[src/rtl/db_led_pwm_pkg.sv]
// Shared types and field positions for the LED configuration register.
// led_cfg_t mirrors the 32-bit register value from the bus slave:
//   [7:0] mask, [15:8] duty, [23:16] prescaler, [27:24] blink rate,
//   [30:28] reserved, [31] enable.
package db_led_pwm_pkg;

  localparam int unsigned CFG_W     = 32;
  localparam int unsigned MASK_LSB  = 0;
  localparam int unsigned DUTY_LSB  = 8;
  localparam int unsigned PRESC_LSB = 16;
  localparam int unsigned RATE_LSB  = 24;
  localparam int unsigned RSVD_LSB  = 28;
  localparam int unsigned EN_BIT    = 31;
  localparam int unsigned FIELD_W   = 8;
  localparam int unsigned RATE_W    = 4;

  localparam logic [FIELD_W-1:0] PWM_MAX = 8'hFF;

  typedef struct packed {
    logic              enable;
    logic [2:0]        rsvd;
    logic [RATE_W-1:0] rate;
    logic [7:0]        presc;
    logic [7:0]        duty;
    logic [7:0]        mask;
  } led_cfg_t;

endpackage

[src/rtl/db_led_pwm_if.sv]
// LED PWM port bundle: configuration word in, LED drive and period pulse out.
//   cfg_i        : 32-bit register value from the bus slave
//   led_o        : NUM_LEDS LED drive (registered)
//   period_end_o : one-cycle pulse on PWM wrap (registered)
// master = register/bus side, slave = PWM block.
interface db_led_pwm_if #(
  parameter int unsigned NUM_LEDS = 8
);
  logic [31:0]         cfg_i;
  logic [NUM_LEDS-1:0] led_o;
  logic                period_end_o;

  modport master (output cfg_i, input led_o, input period_end_o);
  modport slave  (input cfg_i, output led_o, output period_end_o);
endinterface

[src/rtl/db_led_pwm_tick.sv]
// Prescaler tick generator: tick fires when the count matches presc, then the
// count restarts, giving one tick every presc+1 clocks while run is high.
//   clk, rst (async, active-low), run, presc[7:0] in; tick out.
// tick is decoded from the count so the PWM counter advances on the same edge
// the prescaler restarts.
module db_led_pwm_tick (
  input  logic       clk,
  input  logic       rst,
  input  logic       run,
  input  logic [7:0] presc,
  output logic       tick
);

  logic [7:0] cnt;

  assign tick = run & (cnt == presc);

  always_ff @(posedge clk or negedge rst) begin
    if (!rst) begin
      cnt <= '0;
    end else if (!run || tick) begin
      cnt <= '0;
    end else begin
      cnt <= cnt + 8'd1;
    end
  end

endmodule

[src/rtl/db_led_pwm.sv]
// LED brightness controller fed by the LED configuration register.
// An 8-bit PWM with prescaler drives NUM_LEDS outputs; configuration is
// shadowed and reloaded only on PWM wrap so the outputs never glitch.
// Ports: clk, rst (async, active-low), bus (db_led_pwm_if.slave: cfg_i in,
//        led_o / period_end_o out, both registered).
// Optional blinking is built when DB_LED_PWM_BLINK_EN is defined.
module db_led_pwm
  import db_led_pwm_pkg::*;
#(
  parameter int unsigned NUM_LEDS = 8,
  parameter int unsigned BLINK_W  = 16
) (
  input  logic           clk,
  input  logic           rst,
  db_led_pwm_if.slave    bus
);

  led_cfg_t            cfg;
  led_cfg_t            shd;
  logic [7:0]          pwm_cnt;
  logic                tick;
  logic                wrap;
  logic                pwm_on;
  logic                phase_eff;
  logic [NUM_LEDS-1:0] led_q;
  logic                period_end_q;

  assign cfg  = led_cfg_t'(bus.cfg_i);
  assign wrap = tick & (pwm_cnt == PWM_MAX);

  // Shadow: transparent while disabled, reload on wrap, disable is immediate.
  always_ff @(posedge clk or negedge rst) begin
    if (!rst) begin
      shd <= '0;
    end else if (!cfg.enable || !shd.enable || wrap) begin
      shd <= cfg;
    end
  end

  db_led_pwm_tick u_tick (
    .clk   (clk),
    .rst   (rst),
    .run   (shd.enable),
    .presc (shd.presc),
    .tick  (tick)
  );

  // PWM counter, modulo 256.
  always_ff @(posedge clk or negedge rst) begin
    if (!rst) begin
      pwm_cnt <= '0;
    end else if (!shd.enable) begin
      pwm_cnt <= '0;
    end else if (tick) begin
      pwm_cnt <= pwm_cnt + 8'd1;
    end
  end

`ifdef DB_LED_PWM_BLINK_EN
  logic [BLINK_W-1:0] blink_cnt;
  logic [BLINK_W-1:0] blink_lim;
  logic               phase;

  assign blink_lim = (BLINK_W'(1) << shd.rate) - BLINK_W'(1);
  // Rate 0 forces the phase on at once, even straight after a reload.
  assign phase_eff = phase | (shd.rate == 4'd0);

  // Blink counter counts period ends; phase toggles every 2^R periods.
  always_ff @(posedge clk or negedge rst) begin
    if (!rst) begin
      blink_cnt <= '0;
      phase     <= 1'b1;
    end else if (!shd.enable || (shd.rate == 4'd0)) begin
      blink_cnt <= '0;
      phase     <= 1'b1;
    end else if (wrap) begin
      if (blink_cnt == blink_lim) begin
        blink_cnt <= '0;
        phase     <= ~phase;
      end else begin
        blink_cnt <= blink_cnt + BLINK_W'(1);
      end
    end
  end
`else
  assign phase_eff = 1'b1;
  // Blink width only matters when blinking is built in.
  logic [BLINK_W-1:0] unused_blink_w;
  assign unused_blink_w = '0;
`endif

  assign pwm_on = shd.duty > pwm_cnt;

  // Output stage, one register after the counters.
  always_ff @(posedge clk or negedge rst) begin
    if (!rst) begin
      led_q        <= '0;
      period_end_q <= 1'b0;
    end else begin
      led_q        <= (shd.enable & pwm_on & phase_eff) ? shd.mask[NUM_LEDS-1:0] : '0;
      period_end_q <= wrap;
    end
  end

  assign bus.led_o        = led_q;
  assign bus.period_end_o = period_end_q;

  // Reserved/upper fields are carried in the shadow but not decoded here.
  logic unused_shd;
  assign unused_shd = ^shd;

endmodule

[src/flat_wrapper.sv]
// flat-port wrapper written by rule: the top's interface ports become plain ports
module db_led_pwm_flat import db_led_pwm_pkg::*;
#(
  parameter int unsigned NUM_LEDS = 8,
  parameter int unsigned BLINK_W  = 16
)
  (clk, rst, bus_cfg_i, bus_led_o, bus_period_end_o);
  db_led_pwm_if #(.NUM_LEDS(NUM_LEDS)) bus_i ();
  input  logic clk;
  input  logic rst;
  input wire logic [$bits(bus_i.cfg_i)-1:0] bus_cfg_i;
  output wire logic [$bits(bus_i.led_o)-1:0] bus_led_o;
  output wire logic [$bits(bus_i.period_end_o)-1:0] bus_period_end_o;
  assign bus_i.cfg_i = bus_cfg_i;
  assign bus_led_o = bus_i.led_o;
  assign bus_period_end_o = bus_i.period_end_o;
  db_led_pwm #(.NUM_LEDS(NUM_LEDS), .BLINK_W(BLINK_W)) u_core (.clk(clk), .rst(rst), .bus(bus_i));
endmodule
[config.mk]
export PLATFORM = ihp-sg13g2
export DESIGN_NAME = db_led_pwm_flat
export DESIGN_NICKNAME = d
export VERILOG_FILES = /design/src/rtl/db_led_pwm_pkg.sv /design/src/rtl/db_led_pwm_if.sv /design/src/rtl/db_led_pwm_tick.sv /design/src/rtl/db_led_pwm.sv /design/src/flat_wrapper.sv
export SDC_FILE = /design/constraint.sdc
export NUM_CORES = 1
export LEC_CHECK = 0
export ABC_CLOCK_PERIOD_IN_PS = 1500
export BUFFER_PORTS_ARGS = -buffer_cell sg13g2_buf_2
export CAP_MARGIN = 20
export CORE_ASPECT_RATIO = 1.2
export CORE_UTILIZATION = 40
export DETAILED_ROUTE_END_ITERATION = 6
export PLACE_DENSITY = 0.69
export SLEW_MARGIN = 10
export SYNTH_ARGS = -nofsm -noshare
export SYNTH_HDL_FRONTEND = slang
export SYNTH_SLANG_ARGS = --single-unit
[constraint.sdc]
create_clock -name clk -period 1.5 [get_ports clk]
set_input_delay 0.15 -clock clk [delete_from_list [all_inputs] [get_ports clk]]
set_output_delay 0.15 -clock clk [all_outputs]
set_load 0.01 [all_outputs]
### After elaboration in Yosys (flattened, before gate mapping)

Cells that the tools add are included.

* bits in registers: 50
* latch bits: 0
* bits in writable memories: 0
* ROM bits: 0
* input port bits: 34
* logic and storage cells: 26
* memories kept: 0

* add/sub/neg operators: 2
* multipliers: 0
* div/mod/pow operators: 0
* $lt $le $gt $ge: 1
* equal/unequal tests: 3
* shifts and indexed selects: 0
* muxes and demuxes: 4
* bitwise gates (word level): 3
* reductions and logical operators: 5

Operators by type and width (number)
* $mux W8: 4
* $add A8 B1 Y8 const B: 2
* $eq A8 B8 Y1: 1
* $eq A8 B8 Y1 const B: 1
* $gt A8 B8 Y1: 1
* $and A1 B1 Y1: 3
* $logic_or A1 B1 Y1: 3
* $logic_not A1 Y1: 2
* $ne A2 B2 Y1 const B: 1

### Longest topological paths before layout

* depth after elaboration: 4
* depth in mapped cells: 7
* mapped depth without buffers: 5

### Modules after synthesis

Synthesis repeated with hierarchy kept, for this count alone.

* cells, all modules: 193
* area, all modules: 4160.4 µm²

By module, submodules not included
* db_led_pwm: instances 1, cells an instance 150, area an instance 3378.4 µm², sequential area each 2057.5 µm²
* db_led_pwm_tick: instances 1, cells an instance 43, area an instance 782.0 µm², sequential area each 391.9 µm²

### Worst setup path after synthesis

OpenSTA, ideal clock, no wires.

* kind: register to register
* start point: reg u_core.u_tick.cnt[0]
* end point: reg u_core.shd[10] in the netlist's numbering
* data arrival time: 1166 ps
* path slack: 215 ps
* stages on the path, launching flop included: 8
* path through: dfrbpq_1 -> xnor2_1 -> nand4_1 -> buf_4 -> nor4_2 -> a21oi_2 -> buf_8 -> mux2_1

* cells in the longest elaborated chain, start to end: 4

RTL lines
* start: declaration: line db_led_pwm_tick.sv:14 `logic [7:0] cnt;`
* start signal: assignment: line db_led_pwm_tick.sv:24 `cnt <= cnt + 8'd1;`
* $eq A8 B8 Y1: line db_led_pwm_tick.sv:16 `assign tick = run & (cnt == presc);`
* $and A1 B1 Y1: line db_led_pwm_tick.sv:16
* $and A1 B1 Y1: line db_led_pwm.sv:29 `assign wrap = tick & (pwm_cnt == PWM_MAX);`
* $logic_or A1 B1 Y1: line db_led_pwm.sv:35 `end else if (!cfg.enable || !shd.enable || wrap) begin`
* end signal: assignment: line db_led_pwm.sv:36 `shd <= cfg;`
* end: declaration: line db_led_pwm.sv:19 `led_cfg_t shd;`

No other way between the ends.
A chain may end at the register's enable or synchronous reset.

### Final worst setup path

* start point: reg u_core.pwm_cnt[2]
* end point: reg u_core.shd[12] in the netlist's numbering

* cells in the longest elaborated chain, start to end: 3

RTL lines
* start: declaration: line db_led_pwm.sv:20 `logic [7:0] pwm_cnt;`
* start signal: assignment: line db_led_pwm.sv:55 `pwm_cnt <= pwm_cnt + 8'd1;`
* $eq A8 B8 Y1: line db_led_pwm.sv:29
* $and A1 B1 Y1: line db_led_pwm.sv:29
* $logic_or A1 B1 Y1: line db_led_pwm.sv:35

No other way between the ends.

==> results.sh <==
export IMPL_outcome="finished clean"
export IMPL_cts_tree="built"
export IMPL_fp_dieH_um=148.7
export IMPL_p_leak_nw=366.6
export IMPL_num_tap_cells=0
export IMPL_synthDistinctLibCells=29
export IMPL_wl_per_cell_um=23.92
export IMPL_dieWidth_um=129.8
export IMPL_clkLatencyLatePin_ns=0.23
export IMPL_cap_violations=0
export IMPL_finalCritPeriodShare=0.9283
export IMPL_finalHoldViolCount=0
export IMPL_yosysWarnings=1
export IMPL_track_usage=0.04798
export IMPL_setup_violations_final=0
export IMPL_syn_nets=242
export IMPL_seq_area_um2=2449
export IMPL_drt_antenna_violating_nets=0
export IMPL_arrival_ns=1.50
export IMPL_min_path_type="input pin to register"
export IMPL_dp_hpwl_mm=5.149
export IMPL_die_area_um2=19310
export IMPL_fillers=596
export IMPL_cts_buffers_inserted=9
export IMPL_finClkSkew_ns=0.004831
export IMPL_ys_ff_latch=50
export IMPL_vias=1561
export IMPL_design_area_um2=4839
export IMPL_whs_ns=0.1098
export IMPL_utilization=0.4692
export IMPL_timing_rr_start="u_core.pwm_cnt[2]"
export IMPL_num_rows=29
export IMPL_startpoint="u_core.pwm_cnt[2]"
export IMPL_drc=0
export IMPL_required_ns=1.61
export IMPL_syn_inst=208
export IMPL_slew_viol_final=0
export IMPL_start_util=0.4182
export IMPL_syn_to_final_growth_pct=12.20
export IMPL_grt_pass1_vias=1614
export IMPL_setup_tns_ns=0
export IMPL_wl_mm=6.482
export IMPL_numPortBuffers=35
export IMPL_avgSynthCellArea_um2=20.73
export IMPL_antenna_found_initial=0
export IMPL_synth_area_leaders="dfrbpq_1, mux2_1, xnor2_1, xor2_1, nand3_1"
export IMPL_multiInputGateArea_um2=1700
export IMPL_tightest_slew_ns=0.3427
export IMPL_critPathLaunchType="register"
export IMPL_grt_pass1_wl_mm=10.31
export IMPL_place_congestion=0.4667
export IMPL_drive_above_1_share=0.2030
export IMPL_io_pins=43
export IMPL_slew_headroom=0.8633
export IMPL_max_freq_mhz=718.1
export IMPL_htree_levels=3
export IMPL_diodes=0
export IMPL_rsz0062_at_grt="false"
export IMPL_first_pass_iters=4
export IMPL_ys_seq_area_frac=0.5679
export IMPL_cts_root_buffer="buf_4"
export IMPL_p_total_mw=2.605
export IMPL_avgViaCountPerCell=5.760
export IMPL_core_area_um2=10310
export IMPL_clk_pin_slew_worst_paths_ns=0.05
export IMPL_finish_net_count=301
export IMPL_cts_sinks=50
export IMPL_synth_top_area_cell="dfrbpq_1"
export IMPL_hold_path_startpoint="bus_cfg_i[15]"
export IMPL_cts_max_path_buffers=2
export IMPL_drt_iter0_drc=84
export IMPL_path_max_fanout=6
export IMPL_drv_fanout=0
export IMPL_endpoint_kind="register"
export IMPL_grt_start_max_net_pins=9
export IMPL_power_density_nw_per_um2=538.3
export IMPL_path_class="register to register"
export IMPL_peakVddDrop_mv=5.244
export IMPL_min_period_ns=1.392
export IMPL_synth_top_cell_area_share=0.5679
export IMPL_syn_cell_area_um2=4313
export IMPL_grt_ovfl_total=0
export IMPL_place_area_um2=4658
where the power goes:
part / total, mW / switching, mW / internal [mW]
clock network: 0.514 / 0.281 / 0.233
registers: 1.90 / 0.0354 / 1.87
logic: 0.188 / 0.0868 / 0.101
layout by cell type, fill, tap and decap left out:
cell type,instances
xnor2_1,15
nand3_1,16
buf_2,38
mux2_1,20
nand2b_1,5
dlygate4sd3_1,1
buf_1,19
inv_1,11
buf_4,9
nand4_1,2
and2_1,10
or4_1,1
a21oi_2,1
and3_1,1
a221oi_1,1
nor4_1,6
and4_1,1
nor2b_1,4
mux2_2,4
xor2_1,13
nand2_2,1
a21oi_1,1
nor4_2,2
nor2_1,10
dfrbpq_1,50
nand2_1,15
nor3_1,2
a21o_1,1
o21ai_1,11
kinds of logic after synthesis:
logic type,count (synthesis),share of synthesized area
AOI/OAI and AO/OA,15,0.03492
xor gates and xnor gates,28,0.09424
buffers and inverters,15,0.03786
DFF,50,0.5679
muxes,24,0.1027
and+or+nand+nor,76,0.1624
routing by layer:
metal	vias to the layer above	global-route usage	wire [um]
Metal2	668	0.1352	3925
Metal3	16	0.06608	2467
Metal4	0	0.0009980	89
Metal1	877	-	-
Metal5	-	0	0
Yosys cell counts:
cell      count
a21o_1        1
a21oi_1       1
a21oi_2       1
a221oi_1      1
and2_1       10
and3_1        1
and4_1        1
buf_1         3
buf_2         1
buf_4         4
buf_8         2
dfrbpq_1     50
inv_1         5
mux2_1       20
mux2_2        4
nand2_1      15
nand2_2       1
nand2b_1      5
nand3_1      16
nand4_1       2
nor2_1       10
nor2b_1       4
nor3_1        2
nor4_1        6
nor4_2        2
o21ai_1      11
or4_1         1
xnor2_1      15
xor2_1       13
repair_timing:
item | in CTS | in global routing
setup buffers | 0 | 0
setup endpoints to repair | 0 | 3
hold buffers | 0 | 1
hold endpoints to repair | 0 | 1
gates resized for setup | 0 | 1
critical path, stage by stage, from the launching register on:
cell and delay, ns:
dfrbpq_1 0.25, and3_1 0.16, nand4_1 0.15, nor4_2 0.23
a21oi_2 0.15, buf_1 0.17, mux2_1 0.16
through the flow:
step           cells  setup slack, ns
3_3_place_gp     255           0.1405
2_1_floorplan    208           0.2152
5_1_grt          271          0.01318
6_report         271           0.1075
4_1_cts          270          0.08045
3_5_place_dp     255          0.09536
state kept, by name, summed over array words and instances, names as in the netlist:
signal / count
u_core.bus.period_end_o: 1
u_core.shd: 25
u_core.pwm_cnt: 8
u_core.u_tick.cnt: 8
u_core.bus.led_o: 8
final timing paths:
check                                      end  slack (ns)  cells after the start
setup reg to reg                u_core.shd[12]        0.11                      6
setup / recovery                u_core.shd[12]        0.11                      6
max in group asynchronous        u_core.shd[3]        0.87                      3
hold reg to reg            u_core.bus.led_o[5]        0.31                      2
min in group asynchronous    u_core.pwm_cnt[2]        0.17                      1
hold / removal                  u_core.shd[15]        0.11                      2
area by class of cell:
cell class,count,share of cell area
sequential,50,0.5062
multi-input combinational,143,0.3513
timing repair buffer,58,0.1031
clock buffer,9,0.02700
clock inverter,6,0.006749
inverter,5,0.005624
Note: power is estimated with default switching activity, not from simulation.
